## src/rtl/uart_txrx.sv

```systemverilog
// 8N1 UART transmitter/receiver with a shared 16x oversampling baud generator.
// Optional UART_RX_SYNC_EN adds a two-flop synchronizer on rx_p.
module uart_txrx #(
  parameter int CLK_HZ  = 210000000,
  parameter int BAUD    = 115200,
  parameter int OSR_DIV = (CLK_HZ + 8 * BAUD) / (16 * BAUD)
) (
  input  logic       clk210_p,
  input  logic       reset_p,
  output logic       baud_16_x_p,
  output logic       baud_1_x_p,
  output logic       tx_p,
  input  logic [7:0] transmit_data_p,
  input  logic       transmit_req_p,
  output logic       transmit_done_p,
  input  logic       transmit_done_ack_p,
  input  logic       rx_p,
  output logic [7:0] received_data_p,
  output logic       received_data_read_req_p,
  input  logic       received_data_ack_p
);

  localparam int DW = (OSR_DIV > 1) ? $clog2(OSR_DIV) : 1;

  typedef enum logic [2:0] {
    TX_IDLE, TX_START, TX_DATA, TX_STOP, TX_DONE
  } tx_state_t;

  typedef enum logic [1:0] {
    RX_IDLE, RX_START, RX_DATA, RX_STOP
  } rx_state_t;

  logic [DW-1:0] div_cnt;
  logic [3:0]    tick_cnt;
  logic          tick16;
  logic          tick1;

  assign tick16 = (div_cnt == DW'(OSR_DIV - 1));
  assign tick1  = tick16 && (tick_cnt == 4'd15);

  always_ff @(posedge clk210_p) begin
    if (reset_p) begin
      div_cnt     <= '0;
      tick_cnt    <= '0;
      baud_16_x_p <= 1'b0;
      baud_1_x_p  <= 1'b0;
    end else begin
      baud_16_x_p <= tick16;
      baud_1_x_p  <= tick1;
      if (tick16) begin
        div_cnt  <= '0;
        tick_cnt <= tick_cnt + 4'd1;
      end else begin
        div_cnt <= div_cnt + DW'(1);
      end
    end
  end

  logic rx_s;
`ifdef UART_RX_SYNC_EN
  logic [1:0] rx_sync;
  always_ff @(posedge clk210_p) begin
    if (reset_p) rx_sync <= 2'b11;
    else         rx_sync <= {rx_sync[0], rx_p};
  end
  assign rx_s = rx_sync[1];
`else
  assign rx_s = rx_p;
`endif

  tx_state_t tx_state, tx_state_n;
  logic [7:0] tx_byte, tx_byte_n;
  logic [2:0] tx_idx, tx_idx_n;
  logic       tx_armed, tx_armed_n;
  logic       tx_n, done_n, req_q;

  always_ff @(posedge clk210_p) begin
    if (reset_p) begin
      tx_state        <= TX_IDLE;
      tx_byte         <= '0;
      tx_idx          <= '0;
      tx_armed        <= 1'b0;
      tx_p            <= 1'b1;
      transmit_done_p <= 1'b0;
      req_q           <= 1'b0;
    end else begin
      tx_state        <= tx_state_n;
      tx_byte         <= tx_byte_n;
      tx_idx          <= tx_idx_n;
      tx_armed        <= tx_armed_n;
      tx_p            <= tx_n;
      transmit_done_p <= done_n;
      req_q           <= transmit_req_p;
    end
  end

  // START waits one baud period before dropping the line so every bit
  // boundary lands on a baud_1_x_p pulse.
  always_comb begin
    tx_state_n = tx_state;
    tx_byte_n  = tx_byte;
    tx_idx_n   = tx_idx;
    tx_armed_n = tx_armed;
    tx_n       = tx_p;
    done_n     = transmit_done_p;
    unique case (tx_state)
      TX_IDLE: begin
        tx_n = 1'b1;
        if (!transmit_done_p && transmit_req_p && !req_q) begin
          tx_state_n = TX_START;
          tx_byte_n  = transmit_data_p;
          tx_armed_n = 1'b0;
        end
      end
      TX_START: begin
        if (tick1) begin
          if (!tx_armed) begin
            tx_n       = 1'b0;
            tx_armed_n = 1'b1;
          end else begin
            tx_n       = tx_byte[0];
            tx_idx_n   = 3'd0;
            tx_state_n = TX_DATA;
          end
        end
      end
      TX_DATA: begin
        if (tick1) begin
          if (tx_idx == 3'd7) begin
            tx_n       = 1'b1;
            tx_state_n = TX_STOP;
          end else begin
            tx_idx_n = tx_idx + 3'd1;
            tx_n     = tx_byte[tx_idx + 3'd1];
          end
        end
      end
      TX_STOP: begin
        if (tick1) begin
          tx_state_n = TX_DONE;
          done_n     = 1'b1;
        end
      end
      TX_DONE: begin
        tx_n = 1'b1;
        if (transmit_done_ack_p) begin
          done_n     = 1'b0;
          tx_state_n = TX_IDLE;
        end
      end
      default: tx_state_n = TX_IDLE;
    endcase
  end

  rx_state_t rx_state, rx_state_n;
  logic [3:0] rx_cnt, rx_cnt_n;
  logic [2:0] rx_bit, rx_bit_n;
  logic [7:0] rx_sh, rx_sh_n, rdata_n;
  logic       rreq_n;

  always_ff @(posedge clk210_p) begin
    if (reset_p) begin
      rx_state                 <= RX_IDLE;
      rx_cnt                   <= '0;
      rx_bit                   <= '0;
      rx_sh                    <= '0;
      received_data_p          <= 8'h00;
      received_data_read_req_p <= 1'b0;
    end else begin
      rx_state                 <= rx_state_n;
      rx_cnt                   <= rx_cnt_n;
      rx_bit                   <= rx_bit_n;
      rx_sh                    <= rx_sh_n;
      received_data_p          <= rdata_n;
      received_data_read_req_p <= rreq_n;
    end
  end

  // A completing byte sets the request after the ack clears it, so set wins.
  always_comb begin
    rx_state_n = rx_state;
    rx_cnt_n   = rx_cnt;
    rx_bit_n   = rx_bit;
    rx_sh_n    = rx_sh;
    rdata_n    = received_data_p;
    rreq_n     = received_data_read_req_p;
    if (received_data_ack_p) rreq_n = 1'b0;
    unique case (rx_state)
      RX_IDLE: begin
        if (!rx_s) begin
          rx_state_n = RX_START;
          rx_cnt_n   = 4'd0;
        end
      end
      RX_START: begin
        if (tick16) begin
          rx_cnt_n = rx_cnt + 4'd1;
          if (rx_cnt == 4'd7) begin
            rx_cnt_n   = 4'd0;
            rx_bit_n   = 3'd0;
            rx_state_n = rx_s ? RX_IDLE : RX_DATA;
          end
        end
      end
      RX_DATA: begin
        if (tick16) begin
          rx_cnt_n = rx_cnt + 4'd1;
          if (rx_cnt == 4'd15) begin
            rx_sh_n  = {rx_s, rx_sh[7:1]};
            rx_bit_n = rx_bit + 3'd1;
            if (rx_bit == 3'd7) rx_state_n = RX_STOP;
          end
        end
      end
      RX_STOP: begin
        if (tick16) begin
          rx_cnt_n = rx_cnt + 4'd1;
          if (rx_cnt == 4'd15) begin
            rx_state_n = RX_IDLE;
            if (rx_s) begin
              rdata_n = rx_sh;
              rreq_n  = 1'b1;
            end
          end
        end
      end
      default: rx_state_n = RX_IDLE;
    endcase
  end

endmodule

```

## config.mk

```make
export PLATFORM = ihp-sg13g2
export DESIGN_NAME = uart_txrx
export DESIGN_NICKNAME = d
export VERILOG_FILES = /design/src/rtl/uart_txrx.sv
export SDC_FILE = /design/constraint.sdc
export NUM_CORES = 1
export LEC_CHECK = 0
export BUFFER_PORTS_ARGS = -buffer_cell sg13g2_buf_4
export CORE_MARGIN = 25
export CORE_UTILIZATION = 45
export DETAILED_ROUTE_END_ITERATION = 8
export MAX_ROUTING_LAYER = Metal4
export PLACE_DENSITY = 0.62
export SYNTH_ARGS = -nofsm -noshare
export SYNTH_HDL_FRONTEND = slang
export SYNTH_SLANG_ARGS = --single-unit
```

## constraint.sdc

```tcl
create_clock -name clk210_p -period 1.4 [get_ports clk210_p]
set_input_delay 0.28 -clock clk210_p [delete_from_list [all_inputs] [get_ports clk210_p]]
set_output_delay 0.28 -clock clk210_p [all_outputs]
set_load 0.01 [all_outputs]
```

Word level (Yosys, flattened, before mapping) --
Index checks and enable logic that the tools add are counted.
Cells by class: $add $sub $neg 5, $mul 0, divide/modulo/power cells 0, magnitude comparators 1, equal/unequal tests 30, shift operators 0, multiplexer cells 50, bitwise logic cells 0, reductions and logical operators 26
Operator list (count):
- $mux 3 | 15
- $ne 2x2->1 const B | 16
- $mux 2 | 9
- $mux 4 | 4
- $pmux 3 s5 | 1
- $reduce_and 3->1 | 5
- $mux 1 | 13
- $pmux 3 s2 | 2
- $pmux 4 s3 | 1
- $reduce_and 5->1 | 2
- $eq 3x3->1 const B | 3
- $add 4x1->4 const B | 2
- $eq 4x4->1 const B | 2
- $pmux 2 s4 | 1
- $reduce_and 8->1 | 1
- $reduce_bool 2->1 | 4
- $add 7x1->7 const B | 1
- $eq 7x7->1 const B | 1
- $reduce_and 7->1 | 1
- $add 3x1->3 const B | 2
- $eq 3x2->1 const B | 2
- $reduce_or 2->1 | 3
- $eq 2x2->1 const B | 2
- $eq 4x3->1 const B | 1
- other kinds (14) | 18
Storage, ports and cells: register bits after elaboration 57, bits in latches 0, RAM bits 0, memory bits (read-only) 0, input bits 14, output and inout bits 13, word-level logic and storage cells 129, memories kept 0

Depth between registers and ports, before layout --
Gate-level depths: netlist of run 1.
word-level depth 6, mapped depth 7, mapped depth without buffers 5

Worst setup path after synthesis of run 1 --
No wires, ideal clock.
kind register -> register, start register div_cnt[0], end register received_data_p[2], setup time 0.125 ns, data arrival time 1.020 ns, data required time 1.275 ns, path slack 0.256 ns, cell stages (with the launch flop) 8, path buffers 2, period minus slack after synthesis 1.144 ns, cell sequence dfrbpq_1 -> nor2b_2 -> and4_1 -> buf_8 -> nand4_1 -> buf_4 -> mux2_1 -> nor2b_1
Between the ends: cells in the longest elaborated chain, start to end 2
Ends and longest elaborated chain:
- from (decl) | line 33 | logic [DW-1:0] div_cnt;
- from (signal assigned) | line 54 | div_cnt <= div_cnt + DW'(1);
- $eq 7x7->1 | line 38 | assign tick16 = (div_cnt == DW'(OSR_DIV - 1));
- $reduce_and 4->1 (no line)
- to (signal assigned) | line 174 | received_data_p <= rdata_n;
- to (decl) | line 18 | output logic [7:0] received_data_p,
No other way between the ends. A chain may end at the register's enable or synchronous reset.

Final worst setup path of run 1 --
start register div_cnt[0], end register tick_cnt[3]
Between the ends: cells in the longest elaborated chain, start to end 1
Ends and longest elaborated chain:
- $eq 7x7->1 | line 38
- to (signal assigned) | line 52 | tick_cnt <= tick_cnt + 4'd1;
- to (decl) | line 34 | logic [3:0] tick_cnt;
No other way between the ends.

==> metrics.txt, run 1 <==
status=complete, but fails checks; failing checks=fanout limit; Critical Path Sink Type=flip-flop; overall routing resource usage=~6.8%; synthesized instance count=between 300 and 400; Post-synth top cells=57 x dfrbpq_1, 39 x a21oi_1, 39 x nand2_1, 25 x nor2_1, 14 x nor2b_1; fin crit share=91.5%; Setup crit start kind=flip-flop; synth unique cells=36; Starting Density=a little under half; CTS buffer count=17; simple-gate portion of the synthesized area=23.1%; Crit Path Class=flip-flop to flip-flop; synthesized area per cell=17.1 um2; initial antenna violation count=0; post-synthesis xor/xnor area fraction=2.74%; setup repair after global routing missed its margin=no; Vias/cell=5.52; DRT Pass-1 Iters=4; global-route wire length before repair=14400 um; Fin Clk Skew=roughly 0.0024 ns; synthesized area=5290 um2; CTS max path bufs=2; Remaining DRCs=0; CP max FO=8; WP buf/inv=2; pins over their fanout limit=1; setup violators final=0; drt wl/cell=slightly below 20 um; worst vdd ir=6250 uV; max cap viols=0; number of antenna diodes=0; Min-Delay Path Class=input port to flip-flop; Post-Route WL=8400 um; Slowest-stage cell, CP=dfrbpq_1; PortBufs=26; Hold Vio Cnt, Final=0; Slew Limit Fails=0; H-tree Lvls=4; die area=25100 um2; register area share after synthesis=52.8%; Static Leak=0.340 uW; final hold slack=0.104 ns; latest clock arrival within the worst-skew pair=~0.33 ns; RePlAce Congestion=about 0.55; top-area cell type share of the netlist area=52.8%; die height=158 um; Worst Tran Pin Value=0.256 ns; Die W=roughly 160 um; power per cell area=around 580 nW/um2; pre-CTS setup slack=approximately 0.12 ns; FILL cells=around 630; proportion of synthesized area in mux cells=4.15%; CTS clk-pin slew, worst paths=0.03 ns; fin worst setup slack=about 0.12 ns; relative slew slack=89.8%; Cell Area, Placed=6050 um2; clock period minus worst slack=about 1.3 ns; Sum Neg Setup Slack=0 ns; drt initial violations=between 150 and 200; post-synth top area cell=dfrbpq_1; ys flop type=dfrbpq_1; Overflow after GRT=0; Compound-Gate Fraction of Synth Area=around 12%; CP max stage delay=0.21 ns; Seq cells post-synth=57; row count=28; Yosys warning count=1; vias in the first global route=2468; CTS Sinks=57; NumNets Final=434; CTS tree=built; family with the most delay on the worst path=simple AND/OR/NAND/NOR gates; I/O pin count=27; Via Count=2348; post-detail-place hpwl=roughly 6500 um; main combinational cell family by area after synthesis=simple AND/OR/NAND/NOR gates; dominant cells by area after synthesis=dfrbpq_1 53%, a21oi_1 6.7%, nand2_1 5.3%; core area=11400 um2; Synth-to-Final Area Change=22.4%; CP Data Arrival Time=1.49 ns; n_taps=0; pin count of the biggest net entering global routing=17; CP Cell Sequence=nor2b_2, and4_1, buf_2, buf_1, nand4_1, xor2_1, nor2_1; Antenna Nets Post-Route=0; Required @ worst endpoint=1.61 ns; count leader, synth=dfrbpq_1; root buf cell=buf_4; final instance area=6480 um2; share of layout cells above drive strength 1=11.8%; Highest Clock Rate=0.781 GHz
-- area by class of cell --
type,count,area (um2),area share (%)
Clock buffer,17,392,6.05
Clock inverter,7,38.1,0.588
Inverter,12,67.1,1.04
Multi-Input combinational cell,223,2200,34.0
Sequential cell,57,2790,43.1
Tie cell,57,414,6.38
Timing Repair Buffer,52,572,8.82
-- layer usage --
| metal | GRT usage [%] | up-vias | part of all wire [%] | wire [um] |
|---|---|---|---|---|
| Metal5 | - | - | 0 | 0 |
| Metal4 | 0 | 0 | 1.6 | 132 |
| Metal3 | 7.62 | 33 | 43 | 3620 |
| Metal2 | 12.6 | 1032 | 55 | 4650 |
| Metal1 | - | 1283 | - | - |
-- stage by stage --
stage	total power, uW	std cells	utilization (%)
floorplan	2390	366	-
global placement	2450	401	52.9
detailed placement	2450	401	52.9
CTS	3810	425	56.7
global route	3920	425	56.7
finish	3780	425	56.7
-- cell usage in the layout (no fill, tap or decap), types with 5 or more instances in the layout --
master	n
buf_4	27
nor3_1	8
or2_1	5
nor2b_1	14
buf_1	23
and2_1	9
tiehi	57
xor2_1	6
a22oi_1	6
mux2_1	10
dfrbpq_1	57
buf_8	16
nand2_1	39
nand3_1	12
o21ai_1	11
a21oi_1	39
inv_1	18
nand2b_1	5
nor2_1	25
nand4_1	7
-- where the power goes --
part	internal (uW)	total (uW)	switching, uW
Clock	874	1350	479
Combinational	70.8	170	99.4
Sequential	2240	2260	20.0
Total	3180	3780	599
-- logic make-up (layout without fill, tap and decap cells) --
| kind of cell | count (synthesis) | after routing |
|---|---|---|
| AND/OR/NAND/NOR | 139 | 139 |
| AO/OA/AOI/OAI | 63 | 63 |
| flip-flops | 57 | 57 |
| buffers and inverters | 29 | 88 |
| multiplexers | 11 | 11 |
| XOR/XNOR | 10 | 10 |
| other | 1 | 57 |
-- path summary, 6_finish.rpt --
kind                                    end       start  cells past startpoint  slack [ns]
worst max-delay path            tick_cnt[3]  div_cnt[0]                      7        0.12
worst min-delay path              rx_cnt[2]     reset_p                      2        0.10
worst max register to register  tick_cnt[3]  div_cnt[0]                      7        0.12
worst min register to register   div_cnt[0]  div_cnt[0]                      1        0.29
-- flip-flops by register name, indices dropped and copies added (netlist names) --
| name | count |
|---|---|
| baud_16_x_p | 1 |
| baud_1_x_p | 1 |
| div_cnt | 7 |
| received_data_p | 8 |
| received_data_read_req_p | 1 |
| req_q | 1 |
| rx_bit | 3 |
| rx_cnt | 4 |
| rx_sh | 8 |
| rx_state | 2 |
| tick_cnt | 4 |
| transmit_done_p | 1 |
| tx_armed | 1 |
| tx_byte | 8 |
| tx_idx | 3 |
| tx_p | 1 |
| tx_state | 3 |
-- what timing repair did --
action / CTS / global route
setup endpoints to repair: 0 / 2
resized for setup: 0 / 2
setup buffers: 0 / 0
hold buffers: 0 / 0
No activity file was read; power rests on OpenSTA's default activity.
==> inputs of run 2 (changes only) <==
CELL_PAD_IN_SITES_DETAIL_PLACEMENT = 1   (was unset)
CELL_PAD_IN_SITES_GLOBAL_PLACEMENT = 1   (was unset)
PLACE_DENSITY = 0.74   (was 0.62)
==> run 2 against run 1 <==
Effect of this change:
- the run still ends with fanout limit unresolved
- first-iteration DRC count decreased by 21%
- clock skew increased by 0.0034 ns
- critical path depth decreased by 1
- via count decreased by 1.5%
- highest routed layer unchanged
==> metrics.txt, run 2 (same netlist as run 1, synthesis figures left out) <==
Hold Vio Cnt, Final=0 (unchanged); CTS tree=built (unchanged); CP max FO=8 (unchanged); clock period minus worst slack=1.30 ns (was 1.28 ns); initial antenna violation count=0 (unchanged); Highest Clock Rate=0.768 GHz (was 0.781 GHz); final instance area=6510 um2 (was 6480 um2); global-route wire length before repair=15300 um (was 14400 um); relative slew slack=89.2% (was 89.8%); Crit Reg-Reg Endpoint=received_data_p[5] (was tick_cnt[3]); NumNets Final=435 (was 434); Min-Delay Path Class=input port to flip-flop (unchanged); root buf cell=buf_4 (unchanged); internal power=3180 uW (about the same); wire length on Metal2=5280 um (was 4650 um); max cap viols=0 (unchanged); n_taps=0 (unchanged); clock share of power=36.0% (was 35.8%); pins over their fanout limit=1 (unchanged); slack of the worst reg-to-reg path=0.1 ns (was 0.12 ns); status=complete, but fails checks (unchanged); Logic pwr share=4.5% (about the same); worst vdd ir=5250 uV (was 6250 uV); sw power=614 uW (was 599 uW); CTS clk-pin slew, worst paths=0.03 ns (about the same); I/O pin count=27 (unchanged); Metal3 routed WL=3800 um (was 3620 um); WL Metal4=185 um (was 132 um); post-detail-place hpwl=6980 um (was 6460 um); part of the power in registers=59.4% (was 59.7%); overall routing resource usage=7.31% (was 6.82%); Via Count=2313 (was 2348); Vias/cell=5.43 (was 5.52); Crit Path Class=flip-flop to flip-flop (unchanged); Post-Route WL=9270 um (was 8400 um); RePlAce Congestion=0.561 (was 0.548); fin crit share=93.0% (was 91.5%); Sum Neg Setup Slack=0 ns (unchanged); vias in the first global route=2521 (was 2468); Fin Clk Skew=0.00583 ns (was 0.00239 ns); biggest regs=received_data_p: 8 flops, rx_sh: 8 flops, tx_byte: 8 flops (unchanged); setup repair after global routing missed its margin=no (unchanged); latest clock arrival within the worst-skew pair=0.33 ns (about the same); Switching Share=16.2% (was 15.8%); CTS Sinks=57 (unchanged); DRT Pass-1 Iters=4 (unchanged); final design utilization=57.0% (was 56.7%); drt wl/cell=21.8 um (was 19.8 um); Synth-to-Final Area Change=23.0% (was 22.4%); hold path startpoint=transmit_req_p (was reset_p); PortBufs=26 (unchanged); Slew Limit Fails=0 (unchanged); Cell Area, Placed=6060 um2 (was 6050 um2); Hold Path Depth=2 (unchanged); most frequent cells in the layout=57 x dfrbpq_1, 57 x tiehi, 39 x a21oi_1, 39 x nand2_1, 28 x buf_4 (was 57 x dfrbpq_1, 57 x tiehi, 39 x a21oi_1, 39 x nand2_1, 27 x buf_4); CP startpoint=div_cnt[4] (was div_cnt[0]); number of antenna diodes=0 (unchanged); Required @ worst endpoint=1.60 ns (was 1.61 ns); Die W=158 um (unchanged); Remaining DRCs=0 (unchanged); Hold Path End=req_q (was rx_cnt[2]); H-tree Lvls=4 (unchanged); row count=28 (unchanged); Worst Tran Pin Value=0.271 ns (was 0.256 ns); Overflow after GRT=0 (unchanged); core area=11400 um2 (unchanged); CTS max path bufs=2 (unchanged); Critical Path Sink Type=flip-flop (unchanged); R2R depth=6 (was 7); pin count of the biggest net entering global routing=17 (unchanged); Setup crit start kind=flip-flop (unchanged); # hold bufs at CTS=0 (unchanged); Antenna Nets Post-Route=0 (unchanged); Static Leak=0.298 uW (was 0.340 uW); R2R Path Start=div_cnt[4] (was div_cnt[0]); final hold slack=0.109 ns (was 0.104 ns); power per cell area=583 nW/um2 (was 584 nW/um2); CTS buffer count=17 (unchanged); die height=158 um (unchanged); Final Power=3800 uW (was 3780 uW); die area=25100 um2 (unchanged); drt initial violations=122 (was 155); setup violators final=0 (unchanged); failing checks=fanout limit (unchanged); CP Data Arrival Time=1.50 ns (was 1.49 ns); Starting Density=46.3% (unchanged); share of layout cells above drive strength 1=12.4% (was 11.8%)
run 2: cell types whose count changed in the layout (fill, tap and decap cells not counted), sizes merged:
cell  delta
buf      +1
run 2: cell type report:
| cell class | instances | area [um2] |
|---|---|---|
| Fill cell | 782 | 4920 |
| Multi-Input combinational cell | 223 | 2210 |
| Clock buffer | 17 | 392 |
| Timing Repair Buffer | 53 | 602 |
| Sequential cell | 57 | 2790 |
| Inverter | 12 | 67.1 |
| Tie cell | 57 | 414 |
| Clock inverter | 7 | 38.1 |
run 2: stage by stage:
stage | instances | setup WS (ns)
detailed placement | 400 | 0.0370
CTS | 424 | 0.0153
global route | 426 | 0.000969
global placement | 400 | 0.117
finish | 426 | 0.0980
floorplan | 366 | 0.256
run 2: worst max-delay path, cell delays in order, from the launching register on:
cell and delay [ns]:
dfrbpq_1 0.21, and2_1 0.13, and4_2 0.23, nand4_1 0.21
buf_8 0.15, mux2_1 0.13, nor2b_1 0.10
run 2: worst max-delay path by stage:
stage                         endpoint  cells after the start
finish              received_data_p[5]                      6
global route               tick_cnt[3]                      7
CTS                        tick_cnt[3]                      7
detailed placement         tick_cnt[3]                      7
global placement           tick_cnt[3]                      7
floorplan           received_data_p[2]                      7
run 2: power groups by stage:
stage	sequential (uW)	clock (uW)	combinational (uW)
finish	2260	1370	173
global route	2260	1490	197
CTS	2260	1410	172
detailed placement	2280	0	171
global placement	2280	0	171
floorplan	2270	0	121
run 2: repair_timing:
item | in CTS | in global routing
endpoints found under the setup margin | 0 | 8
resized for setup | 0 | 4
setup buffers | 0 | 2
run 2: per-layer routing:
| metal | track usage, % | vias to the layer above | part of all wire, % |
|---|---|---|---|
| Metal5 | - | - | 0 |
| Metal4 | 0 | 0 | 2.0 |
| Metal3 | 7.45 | 33 | 41 |
| Metal2 | 14.4 | 1003 | 57 |
| Metal1 | - | 1277 | - |
==> inputs of run 3 (changes only) <==
CORE_MARGIN = 20   (was 25)
==> run 3 against run 2 <==
Effect of this change:
- the run still ends with fanout limit unresolved
- clock power about the same
- register-to-register slack gained 0.02 ns
- first-iteration DRC count fell by 11%
- sequential power barely moved
- setup slack better by 0.018 ns
- total power about the same
- die area shrank 12%
- utilization rose by 1.6 points
- clock skew down 0.0022 ns
- global-route usage is 1.0 points higher
- largest power group unchanged
==> metrics.txt, run 3 (same netlist as run 1, synthesis figures left out) <==
status=complete, but fails checks (unchanged); failing checks=fanout limit (unchanged); CP max FO=5 (was 8); die height=148 um (was 158 um); FILL cells=728 (was 782); n_taps=0 (unchanged); pin count of the biggest net entering global routing=17 (unchanged); family with the most delay on the worst path=simple AND/OR/NAND/NOR gates (unchanged); root buf cell=buf_4 (unchanged); pins over their fanout limit=1 (unchanged); setup violators final=0 (unchanged); CTS tree=built (unchanged); relative slew slack=88.8% (was 89.2%); R2R Path Start=div_cnt[0] (was div_cnt[4]); DRT Pass-1 Iters=4 (unchanged); share of layout cells above drive strength 1=11.8% (was 12.4%); CP Data Arrival Time=1.49 ns (was 1.50 ns); CTS clk-pin slew, worst paths=0.03 ns (about the same); die area=22000 um2 (was 25100 um2); biggest regs=received_data_p: 8 flops, rx_sh: 8 flops, tx_byte: 8 flops (unchanged); row count=27 (was 28); Crit Path Class=flip-flop to flip-flop (unchanged); WP buf/inv=1 (unchanged); latest clock arrival within the worst-skew pair=0.33 ns (about the same); fin crit share=91.7% (was 93.0%); Overflow after GRT=0 (unchanged); CTS buffer count=17 (unchanged); Hold Path End=req_q (unchanged); Min-Delay Path Class=input port to flip-flop (unchanged); worst vdd ir=5160 uV (was 5250 uV); H-tree Lvls=4 (unchanged); post-detail-place hpwl=6930 um (was 6980 um); global-route wire length before repair=14700 um (was 15300 um); Sum Neg Setup Slack=0 ns (unchanged); initial antenna violation count=0 (unchanged); Antenna Nets Post-Route=0 (unchanged); Required @ worst endpoint=1.60 ns (about the same); Slowest-stage cell, CP=dfrbpq_1 (was and4_2); slack of the worst reg-to-reg path=0.12 ns (was 0.1 ns); overall routing resource usage=8.33% (was 7.31%); Slew Limit Fails=0 (unchanged); number of antenna diodes=0 (unchanged); # hold bufs at CTS=0 (unchanged); Setup crit start kind=flip-flop (unchanged); R2R depth=6 (unchanged); Final Power=3790 uW (was 3800 uW); final hold slack=0.114 ns (was 0.109 ns); Static Leak=0.277 uW (was 0.298 uW); Stages on worst setup path=6 (unchanged); drt wl/cell=21.7 um (was 21.8 um); drt initial violations=109 (was 122); CTS Sinks=57 (unchanged); hold path startpoint=transmit_req_p (unchanged); Fin Clk Skew=0.00361 ns (was 0.00583 ns); NumNets Final=431 (was 435); CP max stage delay=0.22 ns (was 0.23 ns); Remaining DRCs=0 (unchanged); Critical Path Sink Type=flip-flop (unchanged); CTS max path bufs=2 (unchanged); Die W=148 um (was 158 um); Worst Tran Pin Value=0.282 ns (was 0.271 ns); RePlAce Congestion=0.581 (was 0.561); most frequent cells in the layout=57 x dfrbpq_1, 57 x tiehi, 39 x a21oi_1, 39 x nand2_1, 27 x buf_4 (was 57 x dfrbpq_1, 57 x tiehi, 39 x a21oi_1, 39 x nand2_1, 28 x buf_4); PortBufs=26 (unchanged); core area=11000 um2 (was 11400 um2); Via Count=2308 (was 2313); Hold Path Depth=2 (unchanged); power per cell area=588 nW/um2 (was 583 nW/um2); vias in the first global route=2493 (was 2521); Synth-to-Final Area Change=22.0% (was 23.0%); Crit Reg-Reg Endpoint=received_data_p[5] (unchanged); Vias/cell=5.47 (was 5.43); fin worst setup slack=0.116 ns (was 0.0980 ns); Highest Clock Rate=0.779 GHz (was 0.768 GHz); CP Cell Sequence=nor2b_2, and4_1, nand4_1, buf_1, mux2_1, nor2b_1 (was and2_1, and4_2, nand4_1, buf_8, mux2_1, nor2b_1); pre-CTS setup slack=0.0772 ns (was 0.0370 ns); Hold Vio Cnt, Final=0 (unchanged); Post-Route WL=9170 um (was 9270 um); Starting Density=48.0% (was 46.3%); setup repair after global routing missed its margin=no (unchanged); clock period minus worst slack=1.28 ns (was 1.30 ns); I/O pin count=27 (unchanged); max cap viols=0 (unchanged)
[run 3: cell count changes in the layout (fill, tap and decap cells not counted), sizes merged]
cell / before / now
buf: 70 / 66
[run 3: layout make-up]
| cell class | instances | area, um2 | area share, % |
|---|---|---|---|
| clock buffers | 17 | 392 | 6.07 |
| clock inverters | 7 | 38.1 | 0.590 |
| inverters | 12 | 67.1 | 1.04 |
| multi-input cells | 223 | 2200 | 34.1 |
| flip-flops and latches | 57 | 2790 | 43.2 |
| tie cells | 57 | 414 | 6.41 |
| repair buffers | 49 | 550 | 8.51 |
[run 3: worst register-to-register path: cells and delay by family (launching register included)]
| family | cells | stage delay [ns] |
|---|---|---|
| muxes | 1 | 0.17 |
| buffers and inverters | 1 | 0.18 |
| DFF | 1 | 0.22 |
| and+or+nand+nor | 4 | 0.60 |
[run 3: routing by layer]
layer | vias to the layer above | wire, um | global-route usage [%]
Metal1 | 1279 | - | -
Metal2 | 1021 | 5390 | 15.6
Metal3 | 8 | 3740 | 9.11
Metal4 | 0 | 49 | 0
Metal5 | - | 0 | -
[run 3: power breakdown]
| part | total [uW] | switching, uW | internal (uW) |
|---|---|---|---|
| sequential | 2260 | 20.6 | 2240 |
| clock | 1360 | 488 | 873 |
| combinational | 174 | 104 | 70.0 |
[run 3: metrics by stage]
stage	cell area, um2	std cells	utilization [%]
2_1_floorplan	5700	366	-
3_3_place_gp	6020	398	54.7
3_5_place_dp	6020	398	54.7
4_1_cts	6450	422	58.6
5_1_grt	6460	422	58.6
6_report	6460	422	58.6
[run 3: worst max-delay path by stage]
stage / from / endpoint / slack [ns]
after floorplan: div_cnt[0] / received_data_p[2] / 0.26
after global placement: div_cnt[0] / rx_sh[3] / 0.14
after detailed placement: div_cnt[0] / rx_sh[5] / 0.08
after CTS: div_cnt[0] / rx_sh[6] / 0.06
after global routing: div_cnt[0] / tx_state[0] / 0.01
final: div_cnt[0] / received_data_p[5] / 0.12
[run 3: repair_timing]
action	in CTS	in global routing
resized for setup	0	2
setup buffers	0	0
setup endpoints to repair	0	9
